==> src/rtl/fmmot_capture_ctrl_pkg.sv <==
// Shared types and sizing helpers for the FM-MOT capture/readout sequencer.
package fmmot_capture_ctrl_pkg;

  typedef enum logic [1:0] {
    ST_IDLE    = 2'd0,
    ST_ARMED   = 2'd1,
    ST_CAPTURE = 2'd2,
    ST_DONE    = 2'd3
  } state_t;

  localparam int unsigned DEF_MEMSIZE = 1024;
  localparam int unsigned DEF_SIGSIZE = 16;

  // Buffer address width for a power-of-two depth.
  function automatic int unsigned addr_width(input int unsigned depth);
    return $clog2(depth);
  endfunction

  localparam int unsigned DEF_ADDRWIDTH = addr_width(DEF_MEMSIZE);

endpackage

==> src/rtl/fmmot_rd_pipe.sv <==
// Three-stage read pipeline: request -> RAM address -> RAM data -> dout/rd_valid.
module fmmot_rd_pipe #(
  parameter int unsigned SIGSIZE = 16
) (
  input  logic               clk,
  input  logic               rst,
  input  logic               req,
  input  logic               last,
  input  logic [SIGSIZE-1:0] rd0,
  input  logic [SIGSIZE-1:0] rd1,
  output logic               busy,
  output logic               rd_valid,
  output logic               rd_last,
  output logic [SIGSIZE-1:0] dout0,
  output logic [SIGSIZE-1:0] dout1
);

  logic p1_q;
  logic p2_q;
  logic l1_q;
  logic l2_q;

  // busy covers the address and data stages; it drops as rd_valid rises.
  always_ff @(posedge clk) begin
    if (rst) begin
      p1_q     <= 1'b0;
      p2_q     <= 1'b0;
      l1_q     <= 1'b0;
      l2_q     <= 1'b0;
      busy     <= 1'b0;
      rd_valid <= 1'b0;
      rd_last  <= 1'b0;
      dout0    <= '0;
      dout1    <= '0;
    end else begin
      p1_q     <= req;
      p2_q     <= p1_q;
      l1_q     <= last;
      l2_q     <= l1_q;
      busy     <= req || p1_q;
      rd_valid <= p2_q;
      rd_last  <= p2_q && l2_q;
      if (p2_q) begin
        dout0 <= rd0;
        dout1 <= rd1;
      end
    end
  end

endmodule

==> src/rtl/fmmot_capture_ctrl.sv <==
// Capture/readout sequencer: gates FM-MOT strobes into the dual buffers and
// replays the frozen record oldest-first, one pair per request.
module fmmot_capture_ctrl
  import fmmot_capture_ctrl_pkg::*;
#(
  parameter int unsigned MEMSIZE   = DEF_MEMSIZE,
  parameter int unsigned SIGSIZE   = DEF_SIGSIZE,
  parameter int unsigned ADDRWIDTH = addr_width(MEMSIZE)
) (
  input  logic                 clk,
  input  logic                 rst,
  input  logic                 arm,
  input  logic                 cont,
  input  logic                 trig,
  input  logic                 stop,
  input  logic                 stb,
  input  logic [SIGSIZE-1:0]   in0,
  input  logic [SIGSIZE-1:0]   in1,
  output logic                 we,
  output logic [ADDRWIDTH-1:0] waddr,
  output logic [SIGSIZE-1:0]   wd0,
  output logic [SIGSIZE-1:0]   wd1,
  output logic [ADDRWIDTH-1:0] raddr,
  input  logic [SIGSIZE-1:0]   rd0,
  input  logic [SIGSIZE-1:0]   rd1,
  input  logic                 rd_req,
  output logic                 rd_valid,
  output logic [SIGSIZE-1:0]   dout0,
  output logic [SIGSIZE-1:0]   dout1,
  output logic                 rd_last,
  output logic                 busy,
  output logic [1:0]           state,
  output logic [ADDRWIDTH:0]   count
);

  localparam int unsigned CW = ADDRWIDTH + 1;
  localparam logic [CW-1:0] FULL = CW'(MEMSIZE);
  localparam logic [ADDRWIDTH-1:0] ADDR_MAX = ADDRWIDTH'(MEMSIZE - 1);

  state_t               st_q;
  logic                 cont_q;
  logic                 wrapped_q;
  logic [ADDRWIDTH-1:0] rdptr_q;

  logic                 capture_c;
  logic                 accept_c;
  logic                 last_c;
  logic                 wrap_nxt_c;
  logic [ADDRWIDTH-1:0] waddr_nxt_c;
  logic [ADDRWIDTH-1:0] oldest_c;

  // waddr holds the write address while we is high and steps at the commit edge,
  // so after capture it already points at the oldest slot of a wrapped ring.
  always_comb begin
    capture_c   = stb && ((st_q == ST_CAPTURE) || ((st_q == ST_ARMED) && trig));
    waddr_nxt_c = we ? waddr + ADDRWIDTH'(1) : waddr;
    wrap_nxt_c  = wrapped_q || (we && cont_q && (waddr == ADDR_MAX));
    oldest_c    = wrap_nxt_c ? waddr_nxt_c : '0;
    accept_c    = (st_q == ST_DONE) && rd_req && !busy && (count != '0);
    last_c      = (CW'(rdptr_q) == (count - CW'(1)));
  end

  always_ff @(posedge clk) begin
    if (rst) begin
      st_q      <= ST_IDLE;
      cont_q    <= 1'b0;
      wrapped_q <= 1'b0;
      rdptr_q   <= '0;
      count     <= '0;
      waddr     <= '0;
      we        <= 1'b0;
      wd0       <= '0;
      wd1       <= '0;
      raddr     <= '0;
    end else begin
      we        <= capture_c;
      waddr     <= waddr_nxt_c;
      wrapped_q <= wrap_nxt_c;
      if (capture_c) begin
        wd0 <= in0;
        wd1 <= in1;
        if (count != FULL) begin
          count <= count + CW'(1);
        end
      end
      if (accept_c) begin
        raddr   <= oldest_c + rdptr_q;
        rdptr_q <= last_c ? '0 : rdptr_q + ADDRWIDTH'(1);
      end
      case (st_q)
        ST_IDLE, ST_DONE: begin
          if (arm) begin
            st_q      <= ST_ARMED;
            cont_q    <= cont;
            count     <= '0;
            waddr     <= '0;
            wrapped_q <= 1'b0;
            rdptr_q   <= '0;
          end
        end
        ST_ARMED: begin
          if (trig) begin
            st_q <= ST_CAPTURE;
          end
        end
        ST_CAPTURE: begin
          // The filling strobe of a one-shot is still written on the way to DONE.
          if (capture_c && !cont_q && (count == (FULL - CW'(1)))) begin
            st_q <= ST_DONE;
          end else if (cont_q && stop) begin
            st_q <= ST_DONE;
          end
        end
        default: st_q <= ST_IDLE;
      endcase
    end
  end

  assign state = st_q;

  fmmot_rd_pipe #(
    .SIGSIZE(SIGSIZE)
  ) u_rd_pipe (
    .clk      (clk),
    .rst      (rst),
    .req      (accept_c),
    .last     (last_c),
    .rd0      (rd0),
    .rd1      (rd1),
    .busy     (busy),
    .rd_valid (rd_valid),
    .rd_last  (rd_last),
    .dout0    (dout0),
    .dout1    (dout1)
  );

endmodule
==> config.mk <==
export PLATFORM = ihp-sg13g2
export DESIGN_NAME = fmmot_capture_ctrl
export DESIGN_NICKNAME = d
export VERILOG_FILES = /design/src/rtl/fmmot_capture_ctrl_pkg.sv /design/src/rtl/fmmot_rd_pipe.sv /design/src/rtl/fmmot_capture_ctrl.sv
export SDC_FILE = /design/constraint.sdc
export NUM_CORES = 1
export LEC_CHECK = 0
export ABC_CLOCK_PERIOD_IN_PS = 3700
export BUFFER_PORTS_ARGS = -buffer_cell sg13g2_buf_2
export CAP_MARGIN = 20
export CORE_ASPECT_RATIO = 1.4
export CORE_MARGIN = 24
export CORE_UTILIZATION = 54
export CTS_CLUSTER_DIAMETER = 120
export DETAILED_ROUTE_END_ITERATION = 6
export GPL_ROUTABILITY_DRIVEN = 0
export PLACE_DENSITY = 0.83
export SETUP_SLACK_MARGIN = 0.5
export SLEW_MARGIN = 20
export SYNTH_ARGS = -nofsm -noshare
export SYNTH_HDL_FRONTEND = slang
export SYNTH_SLANG_ARGS = --single-unit
==> constraint.sdc <==
create_clock -name clk -period 3.7 [get_ports clk]
set_input_delay 0 -clock clk [delete_from_list [all_inputs] [get_ports clk]]
set_output_delay 0 -clock clk [all_outputs]
set_load 0.01 [all_outputs]
==> impl_metrics.json, run 1 <==
{
  "crit_end": "state[0]$_SDFFE_PP0P_",
  "p_seq_share_pct": 46.4,
  "cap_violations": 0,
  "path_buf_inv": 2,
  "final.period_utilization_pct": 68.0,
  "layout-area-overhead-vs-synth_pct": 42.6,
  "min_path_type": "input port to flop",
  "cts.reportedPaths.clkPinSlew_ns": 0.02,
  "ctsRootBufferMaster": "sg13g2_buf_8",
  "worstPathArrival_ns": 2.76,
  "critical_path.max_fanout": 8,
  "layout_commonest_cell": "sg13g2_buf_2",
  "finalPower_mw": 3.77,
  "post-dp-hpwl_mm": 19.9,
  "reg2regPathDepth": 13,
  "finalWirelength_mm": 32.6,
  "timing_hold_violations_final": 0,
  "switching_share_pct": 17.3,
  "clock_latency_ns": 0.37,
  "synthesis.area_um2": 11100,
  "maximum_number_of_pins_on_one_net_before_global_route_repair": 17,
  "wl_metal3_mm": 14.1,
  "ff2ff_setup_slack_ns": 1.18,
  "finish.instance_area_um2": 15900,
  "cellPowerDensity_nw_per_um2": 238,
  "critPathMaxStageDelay_ns": 0.38,
  "final.min_clock_period_ns": 2.52,
  "grt_pass1_vias": 6168,
  "initial_utilization_pct": 55.4,
  "detailedPlace.worstSlack_ns": 1.33,
  "route.antenna.remaining_nets": 0,
  "rsz_0062_raised_after_global_routing": "false",
  "power.clock.fraction_pct": 48.6,
  "detail_route.wl_per_cell_um": 30.2,
  "yosys_warnings": 1,
  "run_status": "complete, but fails checks",
  "place_area_um2": 13100,
  "layout-drive-gt1-share_pct": 21.9,
  "vias": 6229,
  "fin_util_pct": 79.0,
  "synth_area_per_cell_um2": 16.4,
  "remaining_drc_errors": 0,
  "crit_slowest_cell": "sg13g2_dlygate4sd3_1",
  "wl_metal2_mm": 17.0,
  "tritoncts": "built",
  "cell_row_count": 44,
  "maximum_vdd_ir_drop_mv": 5.87,
  "total_number_of_tap_cells": 0,
  "cp-startpoint": "state[0]$_SDFFE_PP0P_",
  "drt-pass1-iter-count": 4,
  "critical_path.startpoint_type": "flop",
  "max_fanout_violation_count": 1,
  "core_um2": 20100,
  "max_freq_mhz": 397,
  "dr_wl_metal4_mm": 1.58,
  "cts_setup_buffers": 0,
  "post_placement_cell_count": 950,
  "worst-endpoint-required_ns": 3.94,
  "clock-skew-final_ns": 0.00940,
  "power.net_switching_mw": 0.653,
  "htree_num_levels": 5,
  "global_route_wire_length_before_repair_mm": 48.6,
  "die_y_um": 218,
  "worst-path-stages": 13,
  "slew_violations": 0,
  "transition_time_at_the_pin_with_the_least_slew_margin_ns": 0.474,
  "instances_no_fill": 1082,
  "worst_r2r_startpoint": "state[0]$_SDFFE_PP0P_",
  "failing_checks": "max-fanout violations",
  "io_pins": 173,
  "tritoncts_num_sinks": 117,
  "max-clock-path-buffers": 3,
  "ys_seq_area_share_pct": 51.5,
  "drt_iter0_markers": 503,
  "setup_viol_count_final": 0,
  "globalRouteTotalUtil_pct": 11.9,
  "design.final.nets": 1145,
  "port_buffers": 172,
  "power.share.combinational_pct": 5.0,
  "fp.dieArea_um2": 36900,
  "chipWidth_um": 169,
  "synth_cell_type_count": 41,
  "internal-power_mw": 3.12,
  "min_delay_path_depth": 3,
  "post_cts.resized_instances": 0,
  "fin_ws_ns": 1.18,
  "dominantRegCellSynth": "sg13g2_dfrbpq_1",
  "mostFrequentLayoutCells": "sg13g2_buf_2 (172), sg13g2_nand2_1 (129), sg13g2_dfrbpq_1 (117), sg13g2_tiehi (117), sg13g2_a21oi_1 (82)",
  "globalRouteOverflowTotal": 0,
  "netlist_instances": 678,
  "setup-tns-final_ns": 0,
  "routed_via_density": 5.76,
  "crit-reg2reg-capture": "state[0]$_SDFFE_PP0P_",
  "antenna-diode-count": 0,
  "setup.worst_path.class": "flop to flop",
  "leakage_nw": 412,
  "tritoncts.num_buffers": 49,
  "timing.max_slew.rel_slack_pct": 81.1,
  "worst_path_dominant_cell_family": "simple AND/OR/NAND/NOR gates",
  "ctsHoldBuffers": 72,
  "timing.critical_path.cells": "buf_1, nand3b_1, a21oi_1, and3_1, nand3_1, nor2_1, nand3_1, nor2_1, nand3_1, nor3_1, nor3_1, nor3_1, dlygate4sd3_1",
  "yosys_register_bits": 117,
  "antenna_found_initial": 0,
  "holdWs_ns": 0.171,
  "critical_path.endpoint_type": "flop"
}
[cell families after synthesis]
family | share of synthesized area, %
and+or+nand+nor | 24.1
buffers and inverters | 7.25
AOI/OAI and AO/OA | 9.64
muxes | 1.14
DFF | 51.5
xor gates and xnor gates | 6.38
other | 0.0651
[synth_stat cells (8+ instances only)]
master | n | share of area [%]
sg13g2_nand2_1 | 129 | 8.4
sg13g2_and2_1 | 8 | 0.65
sg13g2_a21oi_1 | 82 | 6.7
sg13g2_nand3_1 | 10 | 0.81
sg13g2_nor2_1 | 69 | 4.5
sg13g2_o21ai_1 | 13 | 1.1
sg13g2_dfrbpq_1 | 117 | 51
sg13g2_xor2_1 | 14 | 1.8
sg13g2_nor3_1 | 14 | 1.1
sg13g2_inv_1 | 15 | 0.73
sg13g2_buf_1 | 38 | 2.5
sg13g2_buf_4 | 8 | 1.0
sg13g2_nand2b_1 | 40 | 3.3
sg13g2_buf_8 | 9 | 1.9
sg13g2_xnor2_1 | 35 | 4.6
[worst min path at each step]
stage / slack, ns / startpoint / endpoint
final: 0.17 / rst / u_rd_pipe.l1_q$_SDFF_PP0_
after detailed placement: 0.16 / rst / u_rd_pipe.l2_q$_SDFF_PP0_
after global placement: 0.16 / rst / u_rd_pipe.l2_q$_SDFF_PP0_
after CTS: 0.16 / rst / u_rd_pipe.l1_q$_SDFF_PP0_
after global routing: 0.16 / rst / u_rd_pipe.l1_q$_SDFF_PP0_
after floorplan: 0.11 / rd1[2] / u_rd_pipe.dout1[2]$_SDFFE_PP0P_
[power by group through the flow]
stage	registers, mW	clock network, mW	logic [mW]
4_1_cts	1.75	1.81	0.173
6_report	1.75	1.84	0.187
3_5_place_dp	1.76	0	0.122
3_3_place_gp	1.76	0	0.120
2_1_floorplan	1.76	0	0.0654
5_1_grt	1.75	1.91	0.200
[per-layer routing]
metal   vias to the layer above  share of wire [%]  global-route usage, %
Metal4                        2                4.9                  0.445
Metal5                        -              0.021                      0
Metal1                     3000                  -                      -
Metal3                      279                 43                   17.7
Metal2                     2948                 52                   31.0
[registers in the layout, indices dropped and copies added (netlist names)]
| signal | cells |
|---|---|
| u_rd_pipe.rd_valid | 1 |
| u_rd_pipe.p1_q | 1 |
| u_rd_pipe.dout1 | 16 |
| wd0 | 16 |
| u_rd_pipe.busy | 1 |
| u_rd_pipe.rd_last | 1 |
| we | 1 |
| state | 2 |
| raddr | 10 |
| u_rd_pipe.l2_q | 1 |
| u_rd_pipe.l1_q | 1 |
| wd1 | 16 |
| waddr | 10 |
| u_rd_pipe.dout0 | 16 |
| rdptr_q | 10 |
| cont_q | 1 |
| u_rd_pipe.p2_q | 1 |
| wrapped_q | 1 |
| count | 11 |
[worst register-to-register path, delay by kind of cell, from the launching register on]
kind,cells,stage delay (ns)
buffers and inverters,2,0.53
AO/OA/AOI/OAI,1,0.25
flip-flops,1,0.18
AND/OR/NAND/NOR,10,1.44
[area by class of cell]
class / instances / area, µm²
clock inverters: 11 / 59.9
multi-input cells: 484 / 4590
clock buffers: 49 / 1500
repair buffers: 286 / 3040
fillers: 718 / 4230
tie cells: 117 / 849
flip-flops and latches: 117 / 5730
inverters: 18 / 103
No activity file was read; power rests on OpenSTA's default activity.
==> run 2: changes to the inputs <==
--- a/config.mk
+++ b/config.mk
@@ -5,7 +5,7 @@
 export SDC_FILE = /design/constraint.sdc
 export NUM_CORES = 1
 export LEC_CHECK = 0
-export ABC_CLOCK_PERIOD_IN_PS = 3700
+export ABC_CLOCK_PERIOD_IN_PS = 2450
 export BUFFER_PORTS_ARGS = -buffer_cell sg13g2_buf_2
 export CAP_MARGIN = 20
 export CORE_ASPECT_RATIO = 1.4
==> constraint.sdc (replaced) <==
create_clock -name clk -period 2.45 [get_ports clk]
set_input_delay 0 -clock clk [delete_from_list [all_inputs] [get_ports clk]]
set_output_delay 0 -clock clk [all_outputs]
set_load 0.01 [all_outputs]
==> run 2 against run 1 <==
The flow still finishes with violations (max-fanout violations). Sequential share of layout area shrank 0.49 points. Fmax grew 26%. Cell area grew 1.6%. Non-clock buffer count grew 28.
==> impl_metrics.json, run 2 (same netlist as run 1, synthesis figures left out) <==
{
  "antenna-diode-count": 0,
  "post-dp-hpwl_mm": 19.3,
  "remaining_drc_errors": 0,
  "tritoncts": "built",
  "maximum_number_of_pins_on_one_net_before_global_route_repair": 17,
  "route.antenna.remaining_nets": 0,
  "critical_path.endpoint_type": "flop",
  "ctsRootBufferMaster": "sg13g2_buf_8",
  "cts.reportedPaths.clkPinSlew_ns": 0.03,
  "clock-skew-final_ns": 0.0174,
  "tritoncts_num_sinks": 117,
  "max-clock-path-buffers": 3,
  "io_pins": 173,
  "critPathMaxStageDelay_ns": 0.21,
  "gr_layer_usage_metal3_pct": 14.9,
  "crit_slowest_cell": "sg13g2_dfrbpq_2",
  "max_freq_mhz": 500,
  "mostFrequentLayoutCells": "sg13g2_buf_2 (176), sg13g2_nand2_1 (128), sg13g2_tiehi (117), sg13g2_dfrbpq_1 (109), sg13g2_a21oi_1 (81)",
  "globalRouteOverflowTotal": 0,
  "max_fanout_violation_count": 1,
  "core_um2": 20100,
  "grt_pass1_vias": 6059,
  "layout-drive-gt1-share_pct": 23.0,
  "leakage_nw": 384,
  "final.period_utilization_pct": 81.6,
  "cellPowerDensity_nw_per_um2": 352,
  "transition_time_at_the_pin_with_the_least_slew_margin_ns": 0.386,
  "port_buffers": 172,
  "die_y_um": 218,
  "fin_ws_ns": 0.450,
  "finalWirelength_mm": 31.5,
  "final.min_clock_period_ns": 2.00,
  "drt-pass1-iter-count": 4,
  "layout_commonest_cell": "sg13g2_buf_2",
  "grt_util_metal2_pct": 31.4,
  "chipWidth_um": 169,
  "cell_row_count": 44,
  "routed_via_density": 5.73,
  "worst-endpoint-required_ns": 2.69,
  "clock_latency_ns": 0.37,
  "initial_utilization_pct": 55.4,
  "setup-tns-final_ns": 0,
  "vias": 6370,
  "critical_path.startpoint_type": "flop",
  "layout-area-overhead-vs-synth_pct": 44.9,
  "globalRouteTotalUtil_pct": 11.3,
  "slew_violations": 0,
  "critical_path.max_fanout": 7,
  "rsz_0062_raised_after_global_routing": "true",
  "design.final.nets": 1173,
  "setup.worst_path.class": "flop to flop",
  "tritoncts.num_buffers": 49,
  "failing_checks": "max-fanout violations",
  "min_path_type": "input port to flop",
  "total_number_of_tap_cells": 0,
  "drt_iter0_markers": 472,
  "fin_util_pct": 80.2,
  "global_route_wire_length_before_repair_mm": 46.1,
  "antenna_found_initial": 0,
  "htree_num_levels": 5,
  "detailedPlace.worstSlack_ns": 0.242,
  "fp.dieArea_um2": 36900,
  "timing.critical_path.cells": "a21oi_2, or3_2, buf_4, a221oi_1, buf_2, or3_1, and4_1, a21oi_1, a221oi_1, buf_2, nor4_2, nor4_2, mux2_1, o21ai_1",
  "global_route.usage.metal4_pct": 0.830,
  "fillCellCount": 774,
  "detail_route.wl_per_cell_um": 28.3,
  "timing_hold_violations_final": 0,
  "maximum_vdd_ir_drop_mv": 10.3,
  "timing.max_slew.rel_slack_pct": 84.6,
  "busiest_layer": "Metal2",
  "setup_viol_count_final": 0,
  "worstPathArrival_ns": 2.24,
  "cap_violations": 0,
  "run_status": "complete, but fails checks"
}
==> run 2: worst paths after layout <==
| kind | from | to | slack [ns] | cells after the start |
|---|---|---|---|---|
| hold / removal | rst | state[0]$_SDFFE_PP0P_ | 0.18 | 3 |
| setup / recovery | we$_SDFF_PP0_ | raddr[9]$_SDFFE_PP0P_ | 0.45 | 14 |
| hold reg to reg | u_rd_pipe.l2_q$_SDFF_PP0_ | u_rd_pipe.rd_last$_SDFF_PP0_ | 0.25 | 1 |
| setup reg to reg | we$_SDFF_PP0_ | raddr[9]$_SDFFE_PP0P_ | 0.45 | 14 |
==> run 2: through the flow <==
stage | cell area (µm²) | total power [mW] | hold WS [ns] | instances
floorplan | 12000 | 2.76 | 0.106 | 794
global placement | 13200 | 2.84 | 0.164 | 953
detailed placement | 13200 | 2.85 | 0.175 | 953
CTS | 16000 | 5.63 | 0.164 | 1099
global route | 16100 | 5.82 | 0.177 | 1111
finish | 16100 | 5.68 | 0.185 | 1111
==> run 2: layout make-up <==
type                    instances  area, µm²  share of cell area [%]
clock inverters                11       59.9                   0.371
clock buffers                  50       1510                    9.36
multi-input cells             484       4610                    28.6
repair buffers                314       3260                    20.2
tie cells                     117        849                    5.26
flip-flops and latches        117       5750                    35.6
inverters                      18        103                   0.641
==> run 2: power by group <==
part,total [mW],switching [mW],internal (mW)
Sequential,2.64,0.0146,2.63
Combinational,0.280,0.140,0.140
Clock,2.76,0.809,1.95
==> run 2: layer usage <==
layer   wire, µm  vias up
Metal5         5        -
Metal4      2370        2
Metal3     12000      301
Metal2     17100     3012
Metal1         -     3055
==> run 2: worst max-delay path, delay by kind of cell, from the launching register on <==
family	cells	cell delay (ns)
mux	1	0.19
compound gates	5	0.46
flops	1	0.21
simple gates	5	0.66
buf+inv	3	0.38
==> run 2: repair_timing <==
item,4_1_cts,5_1_grt
pin swaps,11,14
setup endpoints to repair,10,11
setup buffers,13,12
hold endpoints to repair,73,0
resized for setup,3,11
hold buffers,72,0
